--- config.mk ---
export PLATFORM = ihp-sg13g2
export DESIGN_NAME = uart_rx_os16
export DESIGN_NICKNAME = d
export VERILOG_FILES = /design/src/rtl/uart_rx_os16.sv
export SDC_FILE = /design/constraint.sdc
export NUM_CORES = 1
export LEC_CHECK = 0
export BUFFER_PORTS_ARGS = -buffer_cell sg13g2_buf_2
export CORE_ASPECT_RATIO = 0.7
export CORE_MARGIN = 35
export CORE_UTILIZATION = 30
export CTS_CLUSTER_DIAMETER = 60
export DETAILED_ROUTE_END_ITERATION = 10
export HOLD_SLACK_MARGIN = 0.12
export SLEW_MARGIN = 20
export SYNTH_ARGS = -nofsm -noshare
export SYNTH_HDL_FRONTEND = slang
export SYNTH_SLANG_ARGS = --single-unit
--- constraint.sdc ---
create_clock -name clk -period 1.4 [get_ports clk]
set_input_delay 0.07 -clock clk [delete_from_list [all_inputs] [get_ports clk]]
set_output_delay 0.07 -clock clk [all_outputs]
set_load 0.01 [all_outputs]
--- src/rtl/uart_rx_os16.sv ---
// UART receiver sampling on a 16x oversample tick: mid-bit start validation,
// LSB-first data, optional parity, stop check, valid/ready output with overrun.
module uart_rx_os16 #(
    parameter int DATA_BITS  = 8,
    parameter bit PARITY_EN  = 1'b0,
    parameter bit PARITY_ODD = 1'b0
) (
    input  logic                 clk,
    input  logic                 reset_n,
    input  logic                 oversample_tick,
    input  logic                 rx,
    input  logic                 rx_ready,
    output logic [DATA_BITS-1:0] rx_data,
    output logic                 rx_valid,
    output logic                 frame_err,
    output logic                 parity_err,
    output logic                 overrun,
    output logic                 busy
);
    localparam int CNT_W = $clog2(DATA_BITS + 1);
    localparam logic [CNT_W-1:0] BIT_LAST = CNT_W'(DATA_BITS - 1);

    typedef enum logic [2:0] {IDLE, START, DATA, PARITY, STOP, BREAK} state_t;

    state_t               state_reg;
    logic                 rx_meta_reg;
    logic                 rx_s_reg;
    logic [3:0]           tick_cnt_reg;
    logic [CNT_W-1:0]     bit_cnt_reg;
    logic [DATA_BITS-1:0] shift_reg;
    logic                 parity_bad_reg;
    logic [DATA_BITS-1:0] rx_data_reg;
    logic                 rx_valid_reg;
    logic                 frame_err_reg;
    logic                 parity_err_reg;
    logic                 overrun_reg;
    logic                 mid_sample;
    logic                 can_load;

    assign mid_sample = oversample_tick && (tick_cnt_reg == 4'd15);
    assign can_load   = !rx_valid_reg || rx_ready;

    // Line idles high, so both synchronizer flops reset to 1 to avoid a false start.
    always_ff @(posedge clk or negedge reset_n) begin
        if (!reset_n) begin
            rx_meta_reg <= 1'b1;
            rx_s_reg    <= 1'b1;
        end else begin
            rx_meta_reg <= rx;
            rx_s_reg    <= rx_meta_reg;
        end
    end

    always_ff @(posedge clk or negedge reset_n) begin
        if (!reset_n) begin
            state_reg      <= IDLE;
            tick_cnt_reg   <= '0;
            bit_cnt_reg    <= '0;
            shift_reg      <= '0;
            parity_bad_reg <= 1'b0;
            rx_data_reg    <= '0;
            rx_valid_reg   <= 1'b0;
            frame_err_reg  <= 1'b0;
            parity_err_reg <= 1'b0;
            overrun_reg    <= 1'b0;
        end else begin
            overrun_reg <= 1'b0;
            if (rx_valid_reg && rx_ready) begin
                rx_valid_reg <= 1'b0;
            end

            case (state_reg)
                IDLE: begin
                    if (!rx_s_reg) begin
                        state_reg    <= START;
                        tick_cnt_reg <= '0;
                    end
                end
                START: begin
                    if (oversample_tick) begin
                        if (tick_cnt_reg == 4'd7) begin
                            if (!rx_s_reg) begin
                                state_reg      <= DATA;
                                tick_cnt_reg   <= '0;
                                bit_cnt_reg    <= '0;
                                parity_bad_reg <= 1'b0;
                            end else begin
                                state_reg <= IDLE;
                            end
                        end else begin
                            tick_cnt_reg <= tick_cnt_reg + 4'd1;
                        end
                    end
                end
                DATA: begin
                    // tick_cnt wraps 15 -> 0, so each later sample is a full bit after the last.
                    if (oversample_tick) begin
                        tick_cnt_reg <= tick_cnt_reg + 4'd1;
                    end
                    if (mid_sample) begin
                        shift_reg   <= {rx_s_reg, shift_reg[DATA_BITS-1:1]};
                        bit_cnt_reg <= bit_cnt_reg + 1'b1;
                        if (bit_cnt_reg == BIT_LAST) begin
                            state_reg <= PARITY_EN ? PARITY : STOP;
                        end
                    end
                end
                PARITY: begin
                    if (oversample_tick) begin
                        tick_cnt_reg <= tick_cnt_reg + 4'd1;
                    end
                    if (mid_sample) begin
                        parity_bad_reg <= ((^shift_reg) ^ rx_s_reg) != PARITY_ODD;
                        state_reg      <= STOP;
                    end
                end
                STOP: begin
                    if (oversample_tick) begin
                        tick_cnt_reg <= tick_cnt_reg + 4'd1;
                    end
                    if (mid_sample) begin
                        if (can_load) begin
                            rx_data_reg    <= shift_reg;
                            frame_err_reg  <= !rx_s_reg;
                            parity_err_reg <= parity_bad_reg;
                            rx_valid_reg   <= 1'b1;
                        end else begin
                            overrun_reg <= 1'b1;
                        end
                        state_reg <= rx_s_reg ? IDLE : BREAK;
                    end
                end
                BREAK: begin
                    if (rx_s_reg) begin
                        state_reg <= IDLE;
                    end
                end
                default: state_reg <= IDLE;
            endcase
        end
    end

    assign rx_data    = rx_data_reg;
    assign rx_valid   = rx_valid_reg;
    assign frame_err  = frame_err_reg;
    assign parity_err = parity_err_reg;
    assign overrun    = overrun_reg;
    assign busy       = (state_reg != IDLE);

endmodule

=== Yosys cells after proc, flatten, opt, wreduce, memory -nomap -nowiden ===
Cells that the tools add are included.

* Add/sub/neg operators: 2
* Multiply operators: 0
* Div/mod/pow operators: 0
* Order comparisons: 0
* Eq/ne operators: 18
* Shift operators: 0
* Mux-type cells: 33
* Bitwise gates (word level): 1
* Reductions and logical operators: 18

{| class="wikitable"
|+ Operators with widths
! cell !! count
|-
| 4-bit two-way mux || 8
|-
| 3-bit two-way mux || 9
|-
| 2-bit inequality test (second input constant) || 9
|-
| 3-bit one-hot mux with 6 select lines || 1
|-
| 4-bit one-hot mux with 3 select lines || 1
|-
| 1-bit two-way mux || 11
|-
| 5-bit AND reduction || 2
|-
| 4-bit by 1-bit adder with 4-bit output (second input constant) || 2
|-
| 4-bit by 3-bit equality test with 1-bit output (second input constant) || 2
|-
| 4-bit one-hot mux with 2 select lines || 1
|-
| 8-bit AND reduction || 1
|-
| 8-bit XOR reduction || 1
|-
| 3-bit by 2-bit equality test with 1-bit output (second input constant) || 2
|-
| 3-bit equality test (second input constant) || 2
|-
| 3-bit AND reduction || 2
|-
| 3-bit nonzero test || 2
|-
| 4-bit equality test (second input constant) || 1
|-
| 2-bit nonzero test || 2
|-
| 3-bit by 1-bit equality test with 1-bit output (second input constant) || 1
|-
| 3-bit zero test || 1
|-
| 3-bit OR reduction || 1
|-
| 1-bit logical AND || 2
|-
| 1-bit zero test || 2
|-
| 2-bit two-way mux || 1
|-
| 5 further kinds || 5
|}

* Register bits: 34
* Bits in latches: 0
* Bits in writable memories: 0
* Memory bits (read-only): 0
* Bits of input ports: 5
* Output and inout bits: 13
* Word-level logic and storage cells: 84
* Memories kept: 0

=== Logic depth before layout (Yosys ltp) ===
Gate-level depths: netlist of the first run.

* Depth in word-level cells: 5
* Depth in mapped cells: 6
* Gate-level depth less buffers: 5

=== Worst setup path after synthesis of the first run ===
OpenSTA, ideal clock, no wires.

* Kind: flip-flop to flip-flop
* Start: reg tick_cnt_reg[0]
* End: reg frame_err_reg (netlist: frame_err)
* Setup time: 122 ps
* Arrival time: 977 ps
* Required time: 1278 ps
* Path slack: 301 ps
* Cell stages (with the launch flop): 7
* Buffers on the path: 1
* Clock period less this slack: 1099 ps
* Path through: dfrbpq_1 nand3_1 nor2_2 nand3_1 nor2b_2 buf_8 mux2_1

* Word-level cells in the longest chain between the ends: 3

{| class="wikitable"
|+ RTL lines
! element !! line !! RTL
|-
| start: declaration || 28 || <nowiki>logic [3:0] tick_cnt_reg;</nowiki>
|-
| start signal: assignment || 91 || <nowiki>tick_cnt_reg <= tick_cnt_reg + 4'd1;</nowiki>
|-
| start signal: assignment || 98 || <nowiki>tick_cnt_reg <= tick_cnt_reg + 4'd1;</nowiki>
|-
| start signal: assignment || 110 || <nowiki>tick_cnt_reg <= tick_cnt_reg + 4'd1;</nowiki>
|-
| 4-bit equality test || 40 || <nowiki>assign mid_sample = oversample_tick && (tick_cnt_reg == 4'd15);</nowiki>
|-
| 1-bit logical AND || 40 ||
|-
| 3-bit AND reduction (no line) || -- ||
|-
| end signal: assignment || 124 || <nowiki>frame_err_reg <= !rx_s_reg;</nowiki>
|-
| end: declaration || 34 || <nowiki>logic frame_err_reg;</nowiki>
|}

No other way between the ends.
A chain may end at the register's enable or synchronous reset.

=== Worst setup path in the final report of the first run ===
* Start: in oversample_tick
* End: reg rx_data_reg[5] (netlist: rx_data[5])

* Word-level cells in the longest chain between the ends: 2

{| class="wikitable"
|+ RTL lines
! element !! line !! RTL
|-
| start: declaration || 10 || <nowiki>input logic oversample_tick,</nowiki>
|-
| 1-bit logical AND || 40 ||
|-
| 3-bit AND reduction (no line) || -- ||
|-
| end signal: assignment || 123 || <nowiki>rx_data_reg <= shift_reg;</nowiki>
|-
| end: declaration || 32 || <nowiki>logic [DATA_BITS-1:0] rx_data_reg;</nowiki>
|}

No other way between the ends.

==> flow_summary.json, run 1 <==
{
  "worst_hold_path.num_cells": 0,
  "synthCells": 157,
  "routability_cong": 0.4804,
  "grt_remaining_overflow": 0,
  "placementRows": 21,
  "outcome": "complete, no violations",
  "yosys.area.top_type": "dfrbpq_1",
  "detailedRoute.firstIterationViolations": 55,
  "tapCellCount": 0,
  "drtPass1Iterations": 4,
  "critical_path.reg2reg.startpoint": "tick_cnt_reg[0]",
  "port-buffer-count": 17,
  "postSynthAreaPerCell_um2": 19.37,
  "worst-slew-pin-transition_ns": 0.3699,
  "min_path_type": "flip-flop to flip-flop",
  "setup_viol": 0,
  "drc_errors": 0,
  "routed_wire_length_per_instance_um": 25.43,
  "number_of_cell_instances_on_the_worst_register_to_register_path": 6,
  "antenna_cells": 0,
  "floorplan.die.height_um": 154.2,
  "critical_path.top_delay_family": "buffers and inverters",
  "synthMostInstantiatedCell": "dfrbpq_1",
  "worst-path-buf-inv": 3,
  "clk_latency_ns": 0.23,
  "crit_slowest_cell": "dlygate4sd3_1",
  "yosys.area.top_type_share_pct": 54.77,
  "timing.critical_path.cells": "dlygate4sd3_1, buf_2, nand3_1, nor2_2, nand3_1, nor2b_2, buf_4, mux2_1",
  "total_power_mw": 2.416,
  "post_synth_xor_area_fraction_pct": 5.251,
  "synth-compound-area-share_pct": 9.307,
  "yosys_warnings": 1,
  "internal_power_of_the_cells_mw": 1.878,
  "regToRegSetupSlack_ns": 0.11,
  "fmax_mhz": 767.2,
  "grt_max_degree": 9,
  "synth_top_cells_by_area": "dfrbpq_1 55%, mux2_1 11%, o21ai_1 4.8%, xnor2_1 4.3%, nor2_1 2.4%",
  "cts_max_path_buffers": 2,
  "total_leakage_power_nw": 390.7,
  "summed_instance_area_of_the_synthesized_netlist_um2": 3041,
  "dr_wl_metal3_um": 2700,
  "reg2reg_to": "rx_data[5]",
  "seq_power_share_pct": 63.3,
  "starting_utilization_of_the_core_area_pct": 31.92,
  "drv_fanout": 0,
  "ir_drop_v": 0.006450,
  "final_nets": 205,
  "final.setup_skew_ns": 0.005288,
  "routed_via_density": 5.784,
  "die_area_um2": 29360,
  "critPathArrivalTime_ns": 1.41,
  "global_route_usage_over_all_layers_pct": 2.492,
  "final_hold_viol_count": 0,
  "min_to": "rx_s_reg",
  "critical_path_peak_fanout": 8,
  "timing.critical_path.to_type": "flip-flop",
  "relSlewSlack_pct": 85.25,
  "synth_simple_gate_area_share_pct": 15.39,
  "cts_inserted_buffers": 9,
  "post_synth_num_cell_types": 30,
  "maxCapViolCount": 0,
  "antenna_found_initial": 0,
  "switchingPower_mw": 0.5368,
  "worst_setup_path_start_kind": "input port",
  "clock_tree.root_cell": "buf_4",
  "detailroute.wirelength.metal4_um": 32,
  "setup_repair_after_global_routing_missed_its_margin": "no",
  "clk_pin_slew_worst_paths_ns": 0.04,
  "top_cells_by_count_synth": "34 x dfrbpq_1, 19 x mux2_1, 16 x o21ai_1",
  "path_class": "input port to flip-flop",
  "largest_family_of_logic_cells_by_synthesized_area": "simple AND/OR/NAND/NOR gates",
  "ratio_of_cells_with_drive_above_1_in_the_final_layout_pct": 17.65,
  "dominantRegCellSynth": "dfrbpq_1",
  "power.density_nw_per_um2": 693.4,
  "number_of_global_route_vias_before_repair": 1280,
  "yosysSeqAreaShare_pct": 54.77,
  "synthMuxAreaShare_pct": 11.34,
  "power.share.clock_pct": 19.9,
  "htree_num_levels": 3,
  "ys_seq_elements": 34,
  "fin_crit_ns": 1.303,
  "relative_area_change_from_synthesis_to_final_layout_pct": 14.56,
  "critPathMaxStageDelay_ns": 0.34,
  "route.final.wire_length_um": 5187,
  "timing.critical_path.mode_cell": "nand3_1",
  "vias": 1180,
  "hold_path_startpoint": "rx_meta_reg",
  "antenna_left": 0,
  "timing.critical_path.required_ns": 1.51,
  "final_min_period_over_clock_period_pct": 93.10,
  "slew_viol_final": 0,
  "grt_first_pass_wirelength_um": 8200,
  "core_area_um2": 9526,
  "synth_nets": 162,
  "cts_tree": "done",
  "io_pins": 18,
  "sw_frac_of_total_pct": 22.22,
  "setup_tns_ns": 0,
  "cts.sink_count": 34,
  "die_width_um": 190.3,
  "drt-metal2-wl_um": 2454,
  "pwr-share-comb_pct": 16.7,
  "dpl.hpwl_um": 3956
}
through the flow:
step                      instance area, um2  worst slack, ns  hold WS [ns]  utilization (%)  instances
after floorplan                         3041           0.3010        0.1208                -        157
after global placement                  3226           0.1134        0.1813            33.87        182
after detailed placement                3226          0.05985        0.1813            33.87        182
after CTS                               3455          0.03076        0.1956            36.27        201
after global routing                    3484          0.01346        0.1979            36.57        204
final                                   3484          0.09654        0.1950            36.57        204
cell families after synthesis:
kind of cell,count (synthesis)
buffers and inverters,14
AOI/OAI and AO/OA,29
and+or+nand+nor,50
muxes,19
xor gates and xnor gates,11
DFF,34
routing by layer:
metal	vias to the layer above	global-route usage, %	share of wire (%)
Metal5	-	0	0
Metal4	0	0	0.62
Metal3	8	4.775	52
Metal2	512	5.217	47
Metal1	660	-	-
timing repair:
action,in CTS,in global routing
setup buffers,0,3
gates resized for setup,0,1
endpoints found under the setup margin,0,15
hold endpoints to repair,7,0
hold buffers,4,0
worst max-delay path by stage:
stage,start,end,slack (ns),cells past startpoint
global placement,tick_cnt_reg[0],shift_reg[2],0.11,4
CTS,oversample_tick,shift_reg[5],0.03,6
floorplan,tick_cnt_reg[0],frame_err,0.30,6
global route,oversample_tick,rx_data[5],0.01,8
finish,oversample_tick,rx_data[5],0.1,8
detailed placement,tick_cnt_reg[0],shift_reg[5],0.06,4
cell usage in the layout (no fill, tap or decap), drive strengths merged, types with 3 or more instances in the layout:
cell / n
nor2b: 5
nor2: 12
xnor2: 9
o21ai: 16
dlygate4sd3: 4
inv: 15
or2: 4
a21oi: 7
nor3: 4
mux2: 19
dfrbpq: 34
nand2: 9
buf: 42
nand3: 3
nand2b: 3
a21o: 5
power by group through the flow:
stage	Clock (mW)	Combinational (mW)	Sequential [mW]
2_1_floorplan	0	0.315	1.52
3_3_place_gp	0	0.393	1.54
3_5_place_dp	0	0.390	1.55
4_1_cts	0.501	0.400	1.53
5_1_grt	0.533	0.447	1.54
6_report	0.481	0.404	1.53
worst reg2reg max path, stage delays in order (launching register included):
cell and delay (ns):
dfrbpq_1 0.25, nand3_1 0.21, nor2_2 0.12, nand3_1 0.16, nor2b_2 0.11, buf_4 0.16
mux2_1 0.17
layout make-up:
class                           instances  area [um2]
Inverter                                9       48.99
Sequential cell                        34        1666
Clock inverter                          6       32.66
Multi-Input combinational cell        109        1256
Clock buffer                            9       130.6
Fill cell                             617        6042
Timing Repair Buffer                   37       350.2
(Power assumes the default switching activity.)
==> run 2: changes to the inputs <==
CELL_PAD_IN_SITES_DETAIL_PLACEMENT = 0   (was default)
CELL_PAD_IN_SITES_GLOBAL_PLACEMENT = 1   (was default)
PLACE_DENSITY_LB_ADDON = 0.08   (was default)
==> run 2 against run 1 <==
Non-clock buffer count stayed put. Worst hold slack worse by 0.058 ns. Flip-flop and latch count stayed put. Clock-buffer cell count stayed put. Sequential power hardly changed. Worst setup slack better by 0.041 ns. Die area stayed put. Critical endpoint is now state_reg[1]. Highest routed layer unchanged.
==> flow_summary.json, run 2 (synthesized netlist as in run 1, its figures left out) <==
{
  "timing.critical_path.required_ns": 1.51,
  "htree_num_levels": 3,
  "ratio_of_cells_with_drive_above_1_in_the_final_layout_pct": 16.67,
  "drtPass1Iterations": 4,
  "worst_setup_path_start_kind": "flip-flop",
  "layoutNonFillerInstCount": 204,
  "antenna_left": 0,
  "maxCapViolCount": 0,
  "hold_path_startpoint": "oversample_tick",
  "placedInstanceArea_um2": 3241,
  "setup_repair_after_global_routing_missed_its_margin": "no",
  "worst-slew-pin-transition_ns": 0.3665,
  "dpl.hpwl_um": 4050,
  "relSlewSlack_pct": 85.38,
  "routability_cong": 0.4812,
  "fin_crit_ns": 1.263,
  "power.density_nw_per_um2": 698.5,
  "worst_hold_path.num_cells": 4,
  "path_class": "flip-flop to flip-flop",
  "setup_slack_ns": 0.1374,
  "slew_viol_final": 0,
  "die_width_um": 190.3,
  "ir_drop_v": 0.006351,
  "placed_cells": 184,
  "timing.critical_path.to_type": "flip-flop",
  "setup_tns_ns": 0,
  "total_leakage_power_nw": 392.2,
  "routed_via_density": 5.887,
  "drc_errors": 0,
  "final_hold_viol_count": 0,
  "tapCellCount": 0,
  "final_nets": 205,
  "critical_path.reg2reg.startpoint": "tick_cnt_reg[2]",
  "grt_first_pass_wirelength_um": 8121,
  "drt-metal2-wl_um": 2425,
  "min_to": "tick_cnt_reg[1]",
  "crit_slowest_cell": "a22oi_1",
  "number_of_global_route_vias_before_repair": 1306,
  "critical_path.top_delay_family": "simple AND/OR/NAND/NOR gates",
  "min_path_type": "input port to flip-flop",
  "outcome": "complete, no violations",
  "dr_wl_metal3_um": 2852,
  "core_area_um2": 9526,
  "drv_fanout": 0,
  "cts.sink_count": 34,
  "antenna_found_initial": 0,
  "die_area_um2": 29360,
  "reg2reg_to": "state_reg[1]",
  "critPathMaxStageDelay_ns": 0.24,
  "vias": 1201,
  "placementRows": 21,
  "routed_wire_length_per_instance_um": 25.97,
  "mostFrequentLayoutCell": "dfrbpq_1",
  "total_power_mw": 2.424,
  "layout.cells.most_common_list": "34 x dfrbpq_1, 19 x mux2_1, 19 x buf_2",
  "finish.instance_area_um2": 3471,
  "final.setup_skew_ns": 0.005956,
  "cts_max_path_buffers": 2,
  "cts_tree": "done",
  "detailedRoute.firstIterationViolations": 65,
  "worst-path-buf-inv": 0,
  "clk_pin_slew_worst_paths_ns": 0.04,
  "number_of_cell_instances_on_the_worst_register_to_register_path": 5,
  "route.final.wire_length_um": 5297,
  "fmax_mhz": 792.0,
  "final_min_period_over_clock_period_pct": 90.19,
  "cts_inserted_buffers": 9,
  "antenna_cells": 0,
  "timing.critical_path.from": "tick_cnt_reg[2]",
  "clock_tree.root_cell": "buf_4",
  "floorplan.die.height_um": 154.2,
  "regToRegSetupSlack_ns": 0.14,
  "clk_latency_ns": 0.23,
  "detailroute.wirelength.metal4_um": 20,
  "relative_area_change_from_synthesis_to_final_layout_pct": 14.14,
  "dpl_worst_slack_ns": 0.02500,
  "setup_viol": 0,
  "io_pins": 18,
  "critPathArrivalTime_ns": 1.37,
  "starting_utilization_of_the_core_area_pct": 31.92,
  "port-buffer-count": 17,
  "grt_max_degree": 9,
  "grt_remaining_overflow": 0,
  "global_route_usage_over_all_layers_pct": 2.521,
  "critical_path_peak_fanout": 6,
  "timing.critical_path.cells": "nand3b_1, or4_1, a22oi_1, and4_1, a21o_1"
}
[run 2: cell count changes in the layout (fill, tap and decap cells not counted), sizes merged]
cell,before,now
dlygate4sd3,4,3
buf,42,43
[run 2: how the worst max path moves through the flow]
stage | end | slack, ns | cells past startpoint
3_3_place_gp | shift_reg[0] | 0.09 | 5
2_1_floorplan | frame_err | 0.30 | 6
6_report | state_reg[1] | 0.14 | 5
4_1_cts | shift_reg[3] | 0.0003 | 5
5_1_grt | rx_data[4] | 0.03 | 6
3_5_place_dp | shift_reg[4] | 0.02 | 5
[run 2: tightest hold or removal path, stage by stage]
cell and delay, ns:
buf_2 0.08, and2_1 0.07, o21ai_1 0.04, o21ai_1 0.05
[run 2: final cells by class]
type | instances | area, um2
Fill cell | 616 | 6055
Sequential cell | 34 | 1666
Multi-Input combinational cell | 109 | 1256
Timing Repair Buffer | 37 | 337.5
Clock buffer | 9 | 130.6
Inverter | 9 | 48.99
Clock inverter | 6 | 32.66
[run 2: timing repair]
item | in CTS | in global routing
gates resized for setup | 0 | 1
setup buffers | 0 | 2
setup endpoints to repair | 0 | 8
endpoints found under the hold margin | 5 | 0
hold buffers | 3 | 0
[run 2: metrics by stage]
stage	hold WS (ns)	util, %
after floorplan	0.1208	-
after global placement	0.1818	34.02
after detailed placement	0.1824	34.02
after CTS	0.1269	36.25
after global routing	0.1366	36.44
final	0.1368	36.44
[run 2: report_power, final]
| part | switching (mW) | total [mW] | internal, mW |
|---|---|---|---|
| sequential | 0.0576 | 1.51 | 1.46 |
| clock | 0.235 | 0.484 | 0.248 |
| combinational | 0.250 | 0.428 | 0.178 |
| total | 0.543 | 2.42 | 1.88 |
[run 2: metal layers]
layer   global-route usage, %  up-vias  share of wire [%]
Metal1                      -      660                  -
Metal2                  5.055      531                 46
Metal3                  5.010       10                 54
Metal4                      0        0               0.38
Metal5                      0        -                  0
==> run 3: changes to the inputs <==
CTS_CLUSTER_DIAMETER = 80   (was 60)
PLACE_DENSITY_LB_ADDON = 0.05   (was 0.08)
==> run 3 against run 2 <==
Register-to-register slack gained 0.02 ns. Sequential share of layout area is 0.35 points lower. Clock power shrank 1%. Worst setup slack worse by 0.025 ns. Flip-flop and latch count is the same. Global-route usage is 0.15 points higher. Clock skew rose by 0.0018 ns. Largest power group unchanged. Power down 0.45%. Die area is the same. Fmax decreased by 1.9%.
==> flow_summary.json, run 3 (synthesized netlist as in run 1, its figures left out) <==
{
  "critPathMaxStageDelay_ns": 0.34,
  "power.density_nw_per_um2": 690.3,
  "number_of_global_route_vias_before_repair": 1382,
  "placementRows": 21,
  "worst-slew-pin-transition_ns": 0.3071,
  "setup_viol": 0,
  "relative_area_change_from_synthesis_to_final_layout_pct": 14.98,
  "hold_ws_ns": 0.2002,
  "antenna_cells": 0,
  "clk_latency_ns": 0.23,
  "dpl_worst_slack_ns": 0.09136,
  "finish.instance_area_um2": 3496,
  "critical_path_peak_fanout": 8,
  "setup_repair_after_global_routing_missed_its_margin": "no",
  "routed_wire_length_per_instance_um": 26.11,
  "die_area_um2": 29360,
  "cts_inserted_buffers": 9,
  "routed_via_density": 5.778,
  "ir_drop_v": 0.004613,
  "cts_max_path_buffers": 2,
  "drv_fanout": 0,
  "dpl.hpwl_um": 4218,
  "clk_pin_slew_worst_paths_ns": 0.04,
  "relSlewSlack_pct": 87.75,
  "ratio_of_cells_with_drive_above_1_in_the_final_layout_pct": 16.43,
  "drc_errors": 0,
  "final_nets": 208,
  "drt-metal2-wl_um": 2556,
  "worst_setup_path_start_kind": "input port",
  "port-buffer-count": 17,
  "placed_cells": 187,
  "layout.cells.most_common_list": "34 x dfrbpq_1, 20 x buf_2, 19 x mux2_1",
  "tapCellCount": 0,
  "fin_crit_ns": 1.287,
  "clock_tree.root_cell": "buf_4",
  "timing.critical_path.required_ns": 1.51,
  "detailroute.wirelength.metal4_um": 6,
  "antenna_found_initial": 0,
  "routability_cong": 0.4905,
  "min_path_type": "flip-flop to flip-flop",
  "grt_remaining_overflow": 0,
  "crit_slowest_cell": "dlygate4sd3_1",
  "layoutNonFillerInstCount": 207,
  "floorplan.die.height_um": 154.2,
  "cts_resized": 0,
  "final_hold_viol_count": 0,
  "htree_num_levels": 3,
  "route.final.wire_length_um": 5404,
  "slew_viol_final": 0,
  "fmax_mhz": 776.8,
  "global_route_usage_over_all_layers_pct": 2.672,
  "grt_first_pass_wirelength_um": 8582,
  "dr_wl_metal3_um": 2841,
  "antenna_left": 0,
  "starting_utilization_of_the_core_area_pct": 31.92,
  "final_min_period_over_clock_period_pct": 91.96,
  "timing.critical_path.to_type": "flip-flop",
  "cts.sink_count": 34,
  "maxCapViolCount": 0,
  "total_power_mw": 2.413,
  "io_pins": 18,
  "die_width_um": 190.3,
  "mostFrequentLayoutCell": "dfrbpq_1",
  "setup_slack_ns": 0.1126,
  "utilization_pct": 36.70,
  "path_class": "input port to flip-flop",
  "fill_cells": 617,
  "setup_tns_ns": 0,
  "outcome": "complete, no violations",
  "detailedRoute.firstIterationViolations": 79,
  "final.setup_skew_ns": 0.007781,
  "vias": 1196,
  "cts_tree": "done",
  "total_leakage_power_nw": 390.3,
  "placedInstanceArea_um2": 3260,
  "drtPass1Iterations": 4,
  "timing.critical_path.cells": "dlygate4sd3_1, buf_2, nand3_1, nor2_2, nand3_1, nor2b_2, buf_2, mux2_1",
  "critPathArrivalTime_ns": 1.39,
  "grt_max_degree": 9,
  "core_area_um2": 9526
}
==> run 3: changes by cell type in the layout (fill, tap and decap cells not counted) <==
cell           change
buf_2              +1
dlygate4sd3_1      +1
buf_4              -1
buf_1              +2
==> run 3: worst max-delay path: cells and delay by family <==
| kind | cells | cell delay (ns) |
|---|---|---|
| mux | 1 | 0.19 |
| buf+inv | 3 | 0.62 |
| simple gates | 4 | 0.52 |
==> run 3: where the power goes <==
part / switching, mW / internal [mW]
clock network: 0.230 / 0.248
registers: 0.0733 / 1.46
logic: 0.230 / 0.176
total: 0.533 / 1.88
==> run 3: final cells by class <==
cell class | count | area, um2 | area share (%)
timing repair buffer | 40 | 362.9 | 10.38
multi-input combinational | 109 | 1256 | 35.91
inverter | 9 | 48.99 | 1.401
clock inverter | 6 | 32.66 | 0.9341
sequential | 34 | 1666 | 47.64
clock buffer | 9 | 130.6 | 3.736
==> run 3: routing by layer <==
| metal | vias up | GRT usage, % | share of wire [%] |
|---|---|---|---|
| Metal1 | 666 | - | - |
| Metal2 | 528 | 5.570 | 47 |
| Metal3 | 2 | 5.139 | 53 |
| Metal4 | 0 | 0 | 0.11 |
| Metal5 | - | 0 | 0 |
==> run 3: path summary, 6_finish.rpt <==
kind / depth (start not counted) / to / slack [ns] / start
min in group asynchronous: 2 / shift_reg[4] / 0.44 / reset_n
max in group asynchronous: 3 / rx_data[6] / 0.65 / reset_n
min: 0 / rx_s_reg / 0.20 / rx_meta_reg
max: 8 / rx_data[7] / 0.11 / oversample_tick
max reg2reg: 6 / rx_data[7] / 0.16 / tick_cnt_reg[0]
min reg2reg: 0 / rx_s_reg / 0.20 / rx_meta_reg
==> run 3: repair_timing <==
item                       4_1_cts  5_1_grt
hold endpoints to repair         6        0
hold buffers                     4        0
setup buffers                    0        1
setup endpoints to repair        0        8
